### config.mk
export PLATFORM = asap7
export DESIGN_NAME = text_stream_reader_flat
export DESIGN_NICKNAME = d
export VERILOG_FILES = /design/src/rtl/text_stream_pkg.sv /design/src/rtl/text_stream_reader_if.sv /design/src/rtl/text_stream_fifo.sv /design/src/rtl/text_stream_reader.sv /design/src/flat_wrapper.sv
export SDC_FILE = /design/constraint.sdc
export NUM_CORES = 1
export LEC_CHECK = 0
export ABC_AREA = 0
export BUFFER_PORTS_ARGS = -buffer_cell BUFx4_ASAP7_75t_R
export CORE_MARGIN = 1
export CORE_UTILIZATION = 52
export CORNER = TC
export DETAILED_ROUTE_END_ITERATION = 8
export PLACE_DENSITY = 0.78
export SLEW_MARGIN = 5
export SYNTH_ARGS = -nofsm -noshare
export SYNTH_HDL_FRONTEND = slang
export SYNTH_HIERARCHICAL = 1
export SYNTH_MINIMUM_KEEP_SIZE = 0
export SYNTH_SLANG_ARGS = --single-unit
export TNS_END_PERCENT = 20
### constraint.sdc
# times in ps, capacitances in fF
create_clock -name clk -period 269 [get_ports clk]
set_input_delay 53.8 -clock clk [delete_from_list [all_inputs] [get_ports clk]]
set_output_delay 53.8 -clock clk [all_outputs]
set_load 0.5 [all_outputs]
### src/rtl/text_stream_pkg.sv
// Shared types and helpers for the text stream reader: FSM states, NUL character, count widths.
package text_stream_pkg;

  typedef enum logic [1:0] {
    IDLE,
    FETCH,
    DRAIN,
    DONE
  } ts_state_e;

  localparam logic [7:0] NUL_CHAR = 8'h00;

  // Width able to hold the values 0..depth inclusive.
  function automatic int unsigned count_width(input int unsigned depth);
    return $clog2(depth + 1);
  endfunction

endpackage

### src/rtl/text_stream_reader_if.sv
// Character output stream of the text stream reader (valid/ready, producer is master).
interface text_stream_reader_if #(
  parameter int DW = 8
) ();

  logic [DW-1:0] out_data;
  logic          out_valid;
  logic          out_ready;

  modport master (output out_data, output out_valid, input out_ready);
  modport slave  (input out_data, input out_valid, output out_ready);

endinterface

### src/rtl/text_stream_fifo.sv
// Synchronous DW x DEPTH FIFO with occupancy count and same-cycle push/pop; head is combinational.
module text_stream_fifo
  import text_stream_pkg::*;
#(
  parameter int DW    = 8,
  parameter int DEPTH = 4,
  localparam int CW   = count_width(DEPTH)
) (
  input  logic          clk,
  input  logic          reset,
  input  logic          push,
  input  logic [DW-1:0] push_data,
  input  logic          pop,
  output logic [DW-1:0] head_data,
  output logic [CW-1:0] count,
  output logic          empty
);

  localparam int PW = $clog2(DEPTH);

  logic [DW-1:0] mem [DEPTH];
  logic [PW-1:0] wr_ptr;
  logic [PW-1:0] rd_ptr;

  always_ff @(posedge clk) begin
    if (reset) begin
      wr_ptr <= '0;
      rd_ptr <= '0;
      count  <= '0;
    end else begin
      if (push) wr_ptr <= wr_ptr + 1'b1;
      if (pop)  rd_ptr <= rd_ptr + 1'b1;
      if (push && !pop)      count <= count + 1'b1;
      else if (pop && !push) count <= count - 1'b1;
    end
  end

  always_ff @(posedge clk) begin
    if (push) mem[wr_ptr] <= push_data;
  end

  assign empty = (count == '0);
  // Storage is not reset, so an empty FIFO presents zero rather than stale contents.
  assign head_data = empty ? '0 : mem[rd_ptr];

endmodule

### src/rtl/text_stream_reader.sv
// Streams a string from a synchronous text ROM onto a valid/ready character output.
// Optional: define TEXT_STREAM_NUL_STOP_EN to end a string early at a returned 0 character.
module text_stream_reader
  import text_stream_pkg::*;
#(
  parameter int AW         = 11,
  parameter int LW         = 11,
  parameter int DW         = 8,
  parameter int ROM_LAT    = 1,
  parameter int FIFO_DEPTH = 4
) (
  input  logic                 clk,
  input  logic                 reset,
  input  logic                 start,
  input  logic [AW-1:0]        start_addr,
  input  logic [LW-1:0]        start_len,
  output logic                 busy,
  output logic                 done,
  output logic                 rom_en,
  output logic [AW-1:0]        rom_addr,
  input  logic [DW-1:0]        rom_data,
  text_stream_reader_if.master out_if
);

  localparam int CW = count_width(FIFO_DEPTH);

  ts_state_e     state;
  ts_state_e     state_nxt;
  logic [AW-1:0] addr;
  logic [LW-1:0] remaining;
  logic [ROM_LAT-1:0] tag;
  logic [CW-1:0] inflight;
  logic [CW-1:0] fifo_count;
  logic          fifo_empty;
  logic          arrive;
  logic          nul_hit;
  logic          push;
  logic          pop;

  assign arrive = tag[ROM_LAT-1];

`ifdef TEXT_STREAM_NUL_STOP_EN
  assign nul_hit = arrive && (rom_data == DW'(NUL_CHAR));
`else
  assign nul_hit = 1'b0;
`endif

  assign push             = arrive && !nul_hit;
  assign out_if.out_valid = !fifo_empty;
  assign pop              = out_if.out_valid && out_if.out_ready;
  assign busy             = (state != IDLE);
  assign rom_addr         = addr;

  always_comb begin
    inflight = '0;
    for (int unsigned i = 0; i < ROM_LAT; i++) inflight = inflight + CW'(tag[i]);
  end

  always_comb begin
    state_nxt = state;
    rom_en    = 1'b0;
    case (state)
      IDLE: begin
        if (start) state_nxt = (start_len == '0) ? DONE : FETCH;
      end
      FETCH: begin
        // Reads in flight plus buffered characters must always fit in the FIFO.
        rom_en = (remaining != '0) && !nul_hit &&
                 (({1'b0, inflight} + {1'b0, fifo_count}) < (CW+1)'(FIFO_DEPTH));
        if (nul_hit || remaining == '0) state_nxt = DRAIN;
      end
      DRAIN: begin
        if (inflight == '0 && fifo_empty) state_nxt = DONE;
      end
      DONE:    state_nxt = IDLE;
      default: state_nxt = IDLE;
    endcase
  end

  always_ff @(posedge clk) begin
    if (reset) begin
      state     <= IDLE;
      addr      <= '0;
      remaining <= '0;
      tag       <= '0;
      done      <= 1'b0;
    end else begin
      state <= state_nxt;
      done  <= (state == DONE);
      if (state == IDLE && start) begin
        addr      <= start_addr;
        remaining <= start_len;
      end else if (rom_en) begin
        addr      <= addr + 1'b1;
        remaining <= remaining - 1'b1;
      end
      if (nul_hit) begin
        remaining <= '0;
        tag       <= '0;
      end else begin
        tag <= ROM_LAT'({tag, rom_en});
      end
    end
  end

  text_stream_fifo #(
    .DW    (DW),
    .DEPTH (FIFO_DEPTH)
  ) u_fifo (
    .clk       (clk),
    .reset     (reset),
    .push      (push),
    .push_data (rom_data),
    .pop       (pop),
    .head_data (out_if.out_data),
    .count     (fifo_count),
    .empty     (fifo_empty)
  );

endmodule
### src/flat_wrapper.sv
// flat-port wrapper written by rule: the top's interface ports become plain ports
module text_stream_reader_flat import text_stream_pkg::*;
#(
  parameter int AW         = 11,
  parameter int LW         = 11,
  parameter int DW         = 8,
  parameter int ROM_LAT    = 1,
  parameter int FIFO_DEPTH = 4
)
  (clk, reset, start, start_addr, start_len, busy, done, rom_en, rom_addr, rom_data, out_if_out_data, out_if_out_valid, out_if_out_ready);
  text_stream_reader_if #(.DW(DW)) out_if_i ();
  input  logic clk;
  input  logic reset;
  input  logic start;
  input  logic [AW-1:0] start_addr;
  input  logic [LW-1:0] start_len;
  output logic busy;
  output logic done;
  output logic rom_en;
  output logic [AW-1:0] rom_addr;
  input  logic [DW-1:0] rom_data;
  output wire logic [$bits(out_if_i.out_data)-1:0] out_if_out_data;
  output wire logic [$bits(out_if_i.out_valid)-1:0] out_if_out_valid;
  input wire logic [$bits(out_if_i.out_ready)-1:0] out_if_out_ready;
  assign out_if_out_data = out_if_i.out_data;
  assign out_if_out_valid = out_if_i.out_valid;
  assign out_if_i.out_ready = out_if_out_ready;
  text_stream_reader #(.AW(AW), .LW(LW), .DW(DW), .ROM_LAT(ROM_LAT), .FIFO_DEPTH(FIFO_DEPTH)) u_core (.clk(clk), .reset(reset), .start(start), .start_addr(start_addr), .start_len(start_len), .busy(busy), .done(done), .rom_en(rom_en), .rom_addr(rom_addr), .rom_data(rom_data), .out_if(out_if_i));
endmodule
==> metrics.txt, run 1 <==
Routed WL per cell 1.74 µm; CP max stage cell DFFHQNx1; final worst path period need 316 ps; Worst Path Arrival 262 ps; TritonCTS Sinks 67; clock root cell BUFx2; Leak 63.3 nW; compound-cell area share of the yosys netlist 25.7%; design area 64.4 µm²; IO Pins 57; # setup viols final 10; sequential cell area 19.5 µm²; WP data required 215 ps; initial core utilization 52.9%; Clock transition at path regs 34 ps; hold_buf cts 0; worst r2r src u_core/remaining[6]; drt initial violations 106; Synth Net Count 464; Max Root-Sink Buffers 2; Synth Instances 430; Port-buffer cells 56; Largest delay share family, worst path compound AO/OA/AOI/OAI gates; Hold Path Depth 2; mean area per synthesized cell 0.124 µm²; yosys warns 34; placer's final routability congestion estimate 0.522; total power 1.65 mW; relative slew slack 74.5%; vias in the first global route 3799; GRT overflow 0; maximum clock frequency 3.17 GHz; Crit Path Max Fanout 32; worst skew pair latency 64 ps; drt pass-1 iters 4; Tcrit/Tclk final 117%; Worst VDD drop 8850 µV; hold path endpoint u_core/u_fifo/mem[3][2]; # fillers 550; most frequent cell after synthesis DFFHQNx1; CTS tree built; num rows 37; # H-tree levels 3; Layout Nets 545; cts bufs inserted 9; sequential share of power 31.0%; outcome finished with violations; Yosys top cell area share 36.8%; antenna cells 0; XOR/XNOR Fraction of Synth Area 1.81%; top_reg_cell synth DFFHQNx1; CP max stage delay 59 ps; critical path type reg2out; clock share of power 15.9%; DRC errors left 0; Die Wd 12.1 µm; Worst Tran Pin Value 81.5 ps; worst-path cell chain BUFx10, NAND2x1, OA211x2, OA21x2, BUFx4; Placed Area 61.1 µm²; Max Clock Skew 5.70 ps; DRT antenna net count 0; top post-synthesis cells by area DFFHQNx1 37%, AO21x1 8.1%, NOR2x1 7.4%, OA211x2 5.1%, NAND2x1 4.9%; first-pass GRT wire length 1700 µm; Fin. Hold Viols 0; post-DP HPWL 721 µm; reg-to-reg slack, setup 4 ps; Core ar. 100 µm²; Comb power frac 53.2%; vias per cell 6.80; simple-gate area share of the yosys netlist 25.4%; largest family of logic cells by synthesized area compound AO/OA/AOI/OAI gates; Global Route Usage Sum 8.74%; Distinct cells, synth 33; PwrDens 25500 nW/µm²; Adder-Cell Fraction of Synth Area 0%; area of the multi-input gates 28.4 µm²; Int Pwr 1.08 mW; Final WS setup -46.9 ps; Die Area 147 µm²; ys async rst share 0%; Post-Synthesis Cell Area 53.1 µm²; DR vias 4013; layout cell share with drive strength beyond 1 40.3%; Hold/Removal Path Class in2reg; MaxCap Viol Count 0; min-delay src rom_data[2]; Slew Viols, Final 0; top post-synthesis cells by count 67 x DFFHQNx1, 51 x INVx1, 49 x AO21x1, 45 x NOR2x1, 30 x NAND2x1; Worst R2R End u_core/remaining[4]; Die H 12.1 µm; failing checks negative setup slack; startpoint types register; sw frac 34.3%; net switching power 0.565 mW; post-synthesis register bit count 67; cell taking the most area after synthesis DFFHQNx1; register area share after synthesis 36.8%; RSZ-0062 raised after global routing true; kind of end point of the critical path output port; final WL 1030 µm; Critical path buffers and inverters 2; r2r worst-path depth 7; Area growth syn-to-layout 21.3%; largest net degree at the start of global routing 33
placed cells by master (no fill, tap or decap), drive strengths merged, types with 7 or more instances in the layout:
cell type / Yosys / routed
DFFHQN: 67 / 67
AO21: 58 / 58
AND2: 16 / 16
INV: 52 / 52
AO32: 14 / 14
NAND2: 30 / 30
OR3: 15 / 15
BUF: 27 / 113
AND3: 18 / 18
OR2: 7 / 7
OA21: 16 / 16
AOI21: 9 / 9
NOR2: 45 / 45
OA211: 23 / 23
per-layer routing:
layer,GRT usage (%),wire (µm),vias up
M7,0,0,-
M6,0,0,0
M5,2.91,34,0
M4,2.95,102,43
M3,17.3,502,238
M2,19.5,386,2100
M1,-,-,1632
cells by family after synthesis:
| logic type | after synthesis |
|---|---|
| buffers and inverters | 79 |
| xor gates and xnor gates | 6 |
| AOI/OAI and AO/OA | 130 |
| DFF | 67 |
| and+or+nand+nor | 148 |
per-stage QoR:
step                TNS (ps)  cells  setup slack [ps]  utilization (%)  hold slack [ps]
floorplan             -0.533    430            -0.533                -             60.9
global placement       -2.80    566             -2.80             60.9             65.6
detailed placement     -3.58    566             -3.58             60.9             67.5
CTS                     -397    590             -45.8             64.2             12.7
global route            -512    590             -58.8             64.2             8.06
finish                  -392    590             -46.9             64.2             15.7
state kept, by name, indices dropped and copies added (netlist names), named ones only:
name,cells
u_core/u_fifo/wr_ptr,2
u_core/u_fifo/mem,32
u_core/remaining,11
u_core/u_fifo/count,3
u_core/rom_addr,11
u_core/done,1
u_core/arrive,1
u_core/state,2
u_core/u_fifo/rd_ptr,2
how the worst max path moves through the flow:
stage	from	endpoint	depth (start not counted)
6_report	register	out_if_out_data[1]	5
5_1_grt	register	out_if_out_data[1]	5
4_1_cts	register	out_if_out_data[1]	5
3_5_place_dp	start_len[5]	u_core/state[1]	6
3_3_place_gp	start_len[5]	u_core/state[1]	6
2_1_floorplan	u_core/u_fifo/count[0]	u_core/u_fifo/count[1]	10
layout make-up:
class                   count  share of cell area (%)
clock buffers              16                    3.48
inverters                  52                    3.78
well taps                  74                    3.35
multi-input cells         284                    44.0
repair buffers             97                    15.0
flip-flops and latches     67                    30.3
repair_timing:
item / 4_1_cts / 5_1_grt
setup endpoints to repair: 11 / 25
setup buffers: 8 / 0
gates resized for setup: 11 / 4
pin swaps: 6 / 5
power by group through the flow:
stage	clock [mW]	combinational (mW)	sequential, mW
floorplan	0	0.643	0.567
global placement	0	0.802	0.526
detailed placement	0	0.809	0.527
CTS	0.263	0.871	0.510
global route	0.272	0.912	0.516
finish	0.261	0.875	0.510
Power figures use the tool's default switching activity.
==> inputs of run 2 (changes only) <==
--- a/config.mk
+++ b/config.mk
@@ -5,13 +5,11 @@
 export SDC_FILE = /design/constraint.sdc
 export NUM_CORES = 1
 export LEC_CHECK = 0
-export ABC_AREA = 0
 export BUFFER_PORTS_ARGS = -buffer_cell BUFx4_ASAP7_75t_R
 export CORE_MARGIN = 1
-export CORE_UTILIZATION = 52
+export CORE_UTILIZATION = 38
 export CORNER = TC
 export DETAILED_ROUTE_END_ITERATION = 8
-export PLACE_DENSITY = 0.78
 export SLEW_MARGIN = 5
 export SYNTH_ARGS = -nofsm -noshare
 export SYNTH_HDL_FRONTEND = slang
==> metrics.txt, run 2 (synthesis gave the netlist of run 1 again) <==
worst-path cell chain BUFx10, NAND2x1, OA211x2, OA21x2, BUFx4; CP max stage delay 56 ps; DRC errors left 0; DRT M2 WL 444 µm; relative slew slack 75.7%; num rows 43; outcome finished with violations; first-pass GRT wire length 1710 µm; sequential share of power 29.2%; worst skew pair latency 63 ps; Int Pwr 1.16 mW; Critical path buffers and inverters 2; GRT overflow 0; Max Root-Sink Buffers 2; M4 wire len 77 µm; Crit Path Max Fanout 32; placer's final routability congestion estimate 0.541; WP data required 215 ps; commonest cells after routing, fill and taps aside 66 x DFFHQNx1, 60 x BUFx4, 49 x AO21x1; total power 1.74 mW; clock root cell BUFx4; final WL 1060 µm; DR vias 3957; Leak 65.6 nW; sw frac 33.3%; Worst VDD drop 9090 µV; initial core utilization 38.9%; Die Wd 13.8 µm; M3 routed WL 491 µm; maximum clock frequency 3.22 GHz; Core ar. 137 µm²; worst slack, placed -4.93 ps; DRT antenna net count 0; Worst Path Arrival 256 ps; Layout Nets 551; Fin. Hold Viols 0; Routed WL per cell 1.74 µm; PwrDens 26300 nW/µm²; clock share of power 18.6%; setup_tns -326 ps; cts bufs inserted 9; drt pass-1 iters 3; drt initial violations 94; CTS tree built; Biggest register u_core/u_fifo/mem; MaxCap Viol Count 0; Area growth syn-to-layout 24.3%; Placed Area 61.9 µm²; kind of end point of the critical path output port; design area 66.0 µm²; net switching power 0.578 mW; post-DP HPWL 753 µm; vias per cell 6.51; Die Area 191 µm²; largest net degree at the start of global routing 33; commonest non-fill, non-tap cell in the layout DFFHQNx1; Worst Tran Pin Value 77.7 ps; final worst path period need 310 ps; layout cell share with drive strength beyond 1 41.0%; Max Clock Skew 3.74 ps; Port-buffer cells 56; IO Pins 57; CP max stage cell DFFHQNx1; # fillers 726; RSZ-0062 raised after global routing true; failing checks negative setup slack; Comb power frac 52.2%; Tcrit/Tclk final 115%; antenna cells 0; Slew Viols, Final 0; Hold/Removal Path Class in2reg; startpoint types register; Final WS setup -41.3 ps; TritonCTS Sinks 67; # H-tree levels 3; Clock transition at path regs 24 ps; Largest delay share family, worst path compound AO/OA/AOI/OAI gates; # setup viols final 10; Die H 13.8 µm; vias in the first global route 3813; critical path type reg2out; max reg flops 32; Global Route Usage Sum 6.88%
[run 2: power groups by stage]
| stage | Sequential (mW) | Clock [mW] | Combinational (mW) |
|---|---|---|---|
| 2_1_floorplan | 0.567 | 0 | 0.643 |
| 3_3_place_gp | 0.525 | 0 | 0.833 |
| 3_5_place_dp | 0.526 | 0 | 0.835 |
| 4_1_cts | 0.508 | 0.326 | 0.906 |
| 5_1_grt | 0.513 | 0.336 | 0.949 |
| 6_report | 0.507 | 0.322 | 0.906 |
[run 2: layer usage]
layer  share of wire, %  global-route usage, %  vias to the layer above
M7                    0                      0                        -
M6                    0                      0                        0
M5                  4.2                   3.23                        0
M4                  7.3                   2.25                       41
M3                   46                   12.9                      180
M2                   42                   15.4                     2092
M1                    -                      -                     1644
[run 2: area by class of cell]
type,count,area [µm²],area share (%)
Multi-Input combinational cell,284,28.4,42.9
Sequential cell,67,19.6,29.6
Timing Repair Buffer,103,10.3,15.7
Clock buffer,15,2.71,4.11
Tap cell,86,2.51,3.80
Inverter,52,2.45,3.71
Clock inverter,1,0.117,0.177
[run 2: path summary, 6_finish.rpt]
path / start / slack (ps) / depth (start not counted) / endpoint
worst max-delay path: register / -41 / 5 / out_if_out_data[2]
worst min-delay path: rom_data[7] / 19 / 2 / u_core/u_fifo/mem[0][7]
worst max register to register: u_core/rom_addr[4] / 4 / 5 / u_core/rom_addr[8]
worst min register to register: u_core/remaining[10] / 65 / 2 / u_core/remaining[10]
[run 2: what timing repair did]
item	CTS	global route
setup endpoints to repair	15	11
setup buffers	9	0
pin swaps	3	0
hold buffers	0	0
gates resized for setup	16	5
[run 2: stage by stage]
stage / util [%] / hold slack (ps) / cells
final: 48.3 / 19.3 / 608
after global routing: 48.3 / 13.6 / 608
after CTS: 48.3 / 16.2 / 608
after detailed placement: 45.3 / 65.5 / 583
after global placement: 45.3 / 66.2 / 583
after floorplan: - / 60.9 / 430
==> inputs of run 3 (changes only) <==
--- a/config.mk
+++ b/config.mk
@@ -6,10 +6,13 @@
 export NUM_CORES = 1
 export LEC_CHECK = 0
 export BUFFER_PORTS_ARGS = -buffer_cell BUFx4_ASAP7_75t_R
+export CELL_PAD_IN_SITES_DETAIL_PLACEMENT = 1
+export CELL_PAD_IN_SITES_GLOBAL_PLACEMENT = 1
 export CORE_MARGIN = 1
 export CORE_UTILIZATION = 38
 export CORNER = TC
 export DETAILED_ROUTE_END_ITERATION = 8
+export PLACE_DENSITY_LB_ADDON = 0.1
 export SLEW_MARGIN = 5
 export SYNTH_ARGS = -nofsm -noshare
 export SYNTH_HDL_FRONTEND = slang
==> metrics.txt, run 3 (synthesis gave the netlist of run 1 again) <==
# H-tree levels 3; Tcrit/Tclk final 116%; antenna cells 0; outcome finished with violations; MaxCap Viol Count 0; commonest cells after routing, fill and taps aside 67 x DFFHQNx1, 63 x BUFx4, 49 x AO21x1; final core utilization 47.7%; CTS tree built; Worst Tran Pin Value 67.2 ps; final worst path period need 313 ps; startpoint types register; vias per cell 6.57; worst skew pair latency 63 ps; Leak 63.9 nW; placer's final routability congestion estimate 0.514; drt initial violations 105; post-DP HPWL 830 µm; first-pass GRT wire length 1880 µm; drt pass-1 iters 4; Clock transition at path regs 24 ps; Biggest register u_core/u_fifo/mem; Core ar. 137 µm²; largest net degree at the start of global routing 33; IO Pins 57; RSZ-0062 raised after global routing true; Worst VDD drop 8520 µV; maximum clock frequency 3.19 GHz; Final WS setup -44.3 ps; final WL 1150 µm; TritonCTS Sinks 67; DR vias 3999; reg-to-reg slack, setup 0.8 ps; commonest non-fill, non-tap cell in the layout DFFHQNx1; DRT antenna net count 0; # setup viols final 10; GRT overflow 0; clock root cell BUFx4; kind of end point of the critical path output port; Port-buffer cells 56; Hold/Removal Path Class in2reg; worst r2r src u_core/rom_addr[4]; Fin. Hold Viols 0; Critical path destination out_if_out_data[5]; Max Clock Skew 3.56 ps; min-delay src reset; Worst R2R End u_core/rom_addr[8]; Crit Path Max Fanout 32; Die H 13.8 µm; Routed WL per cell 1.89 µm; Layout Nets 553; max reg flops 32; Slew Viols, Final 0; num rows 43; Die Wd 13.8 µm; Worst Path Arrival 259 ps; critical path type reg2out; relative slew slack 79.0%; DRC errors left 0; total power 1.64 mW; Area growth syn-to-layout 22.6%; layout cell share with drive strength beyond 1 41.1%; WP data required 215 ps; failing checks negative setup slack; initial core utilization 38.9%; Global Route Usage Sum 7.60%; PwrDens 25300 nW/µm²; vias in the first global route 3960; Die Area 191 µm²; Max Root-Sink Buffers 2; cts bufs inserted 9; r2r worst-path depth 5
run 3: cell count changes in the layout (fill, tap and decap cells not counted), sizes merged:
cell,before,now
INV,53,56
BUF,118,116
run 3: critical path, stage by stage (launching register included):
cell,delay [ps]
DFFHQNx1,57
BUFx10,32
NAND2x1,12
OA211x2,36
OA21x2,24
BUFx4,25
run 3: timing repair:
| action | 4_1_cts | 5_1_grt |
|---|---|---|
| resized for setup | 13 | 4 |
| endpoints found under the setup margin | 12 | 13 |
| setup buffers | 7 | 0 |
| hold buffers | 0 | 0 |
| pin swaps | 8 | 2 |
run 3: through the flow:
stage               setup slack (ps)  hold WS, ps  std cells  TNS [ps]  area, µm²
global placement               -5.09         64.5        587     -5.09       62.3
global route                   -55.5         14.3        609      -497       65.1
CTS                            -44.1         15.6        609      -398       65.0
finish                         -44.3         16.7        609      -387       65.1
detailed placement             -7.31         66.3        587     -7.31       62.3
floorplan                     -0.533         60.9        430    -0.533       53.4
run 3: power by group:
group / switching [mW] / internal (mW) / total (mW)
clock network: 0.119 / 0.0999 / 0.219
logic: 0.404 / 0.510 / 0.914
registers: 0.0650 / 0.447 / 0.512
run 3: worst min-delay path by stage:
stage          slack (ps)                 endpoint  cells past startpoint
3_3_place_gp           64     u_core/remaining[10]                      2
3_5_place_dp           66     u_core/remaining[10]                      2
4_1_cts                16          u_core/state[0]                      2
6_report               17          u_core/state[0]                      2
2_1_floorplan          61  u_core/u_fifo/wr_ptr[1]                      2
5_1_grt                14  u_core/u_fifo/mem[2][2]                      2
run 3: layout make-up:
class                   count  area, µm²
well taps                  86       2.51
multi-input cells         284       28.4
clock buffers              11       1.33
inverters                  52       2.45
flip-flops and latches     67       19.5
fillers                   954       71.5
clock inverters             4      0.394
repair buffers            105       10.6
run 3: metal layers:
layer	part of all wire, %	track usage [%]	routed length, µm
M5	3.6	2.86	42
M4	4.8	2.19	55
M2	46	17.9	530
M7	0	0	0
M3	45	14.3	523
M6	0	0	0
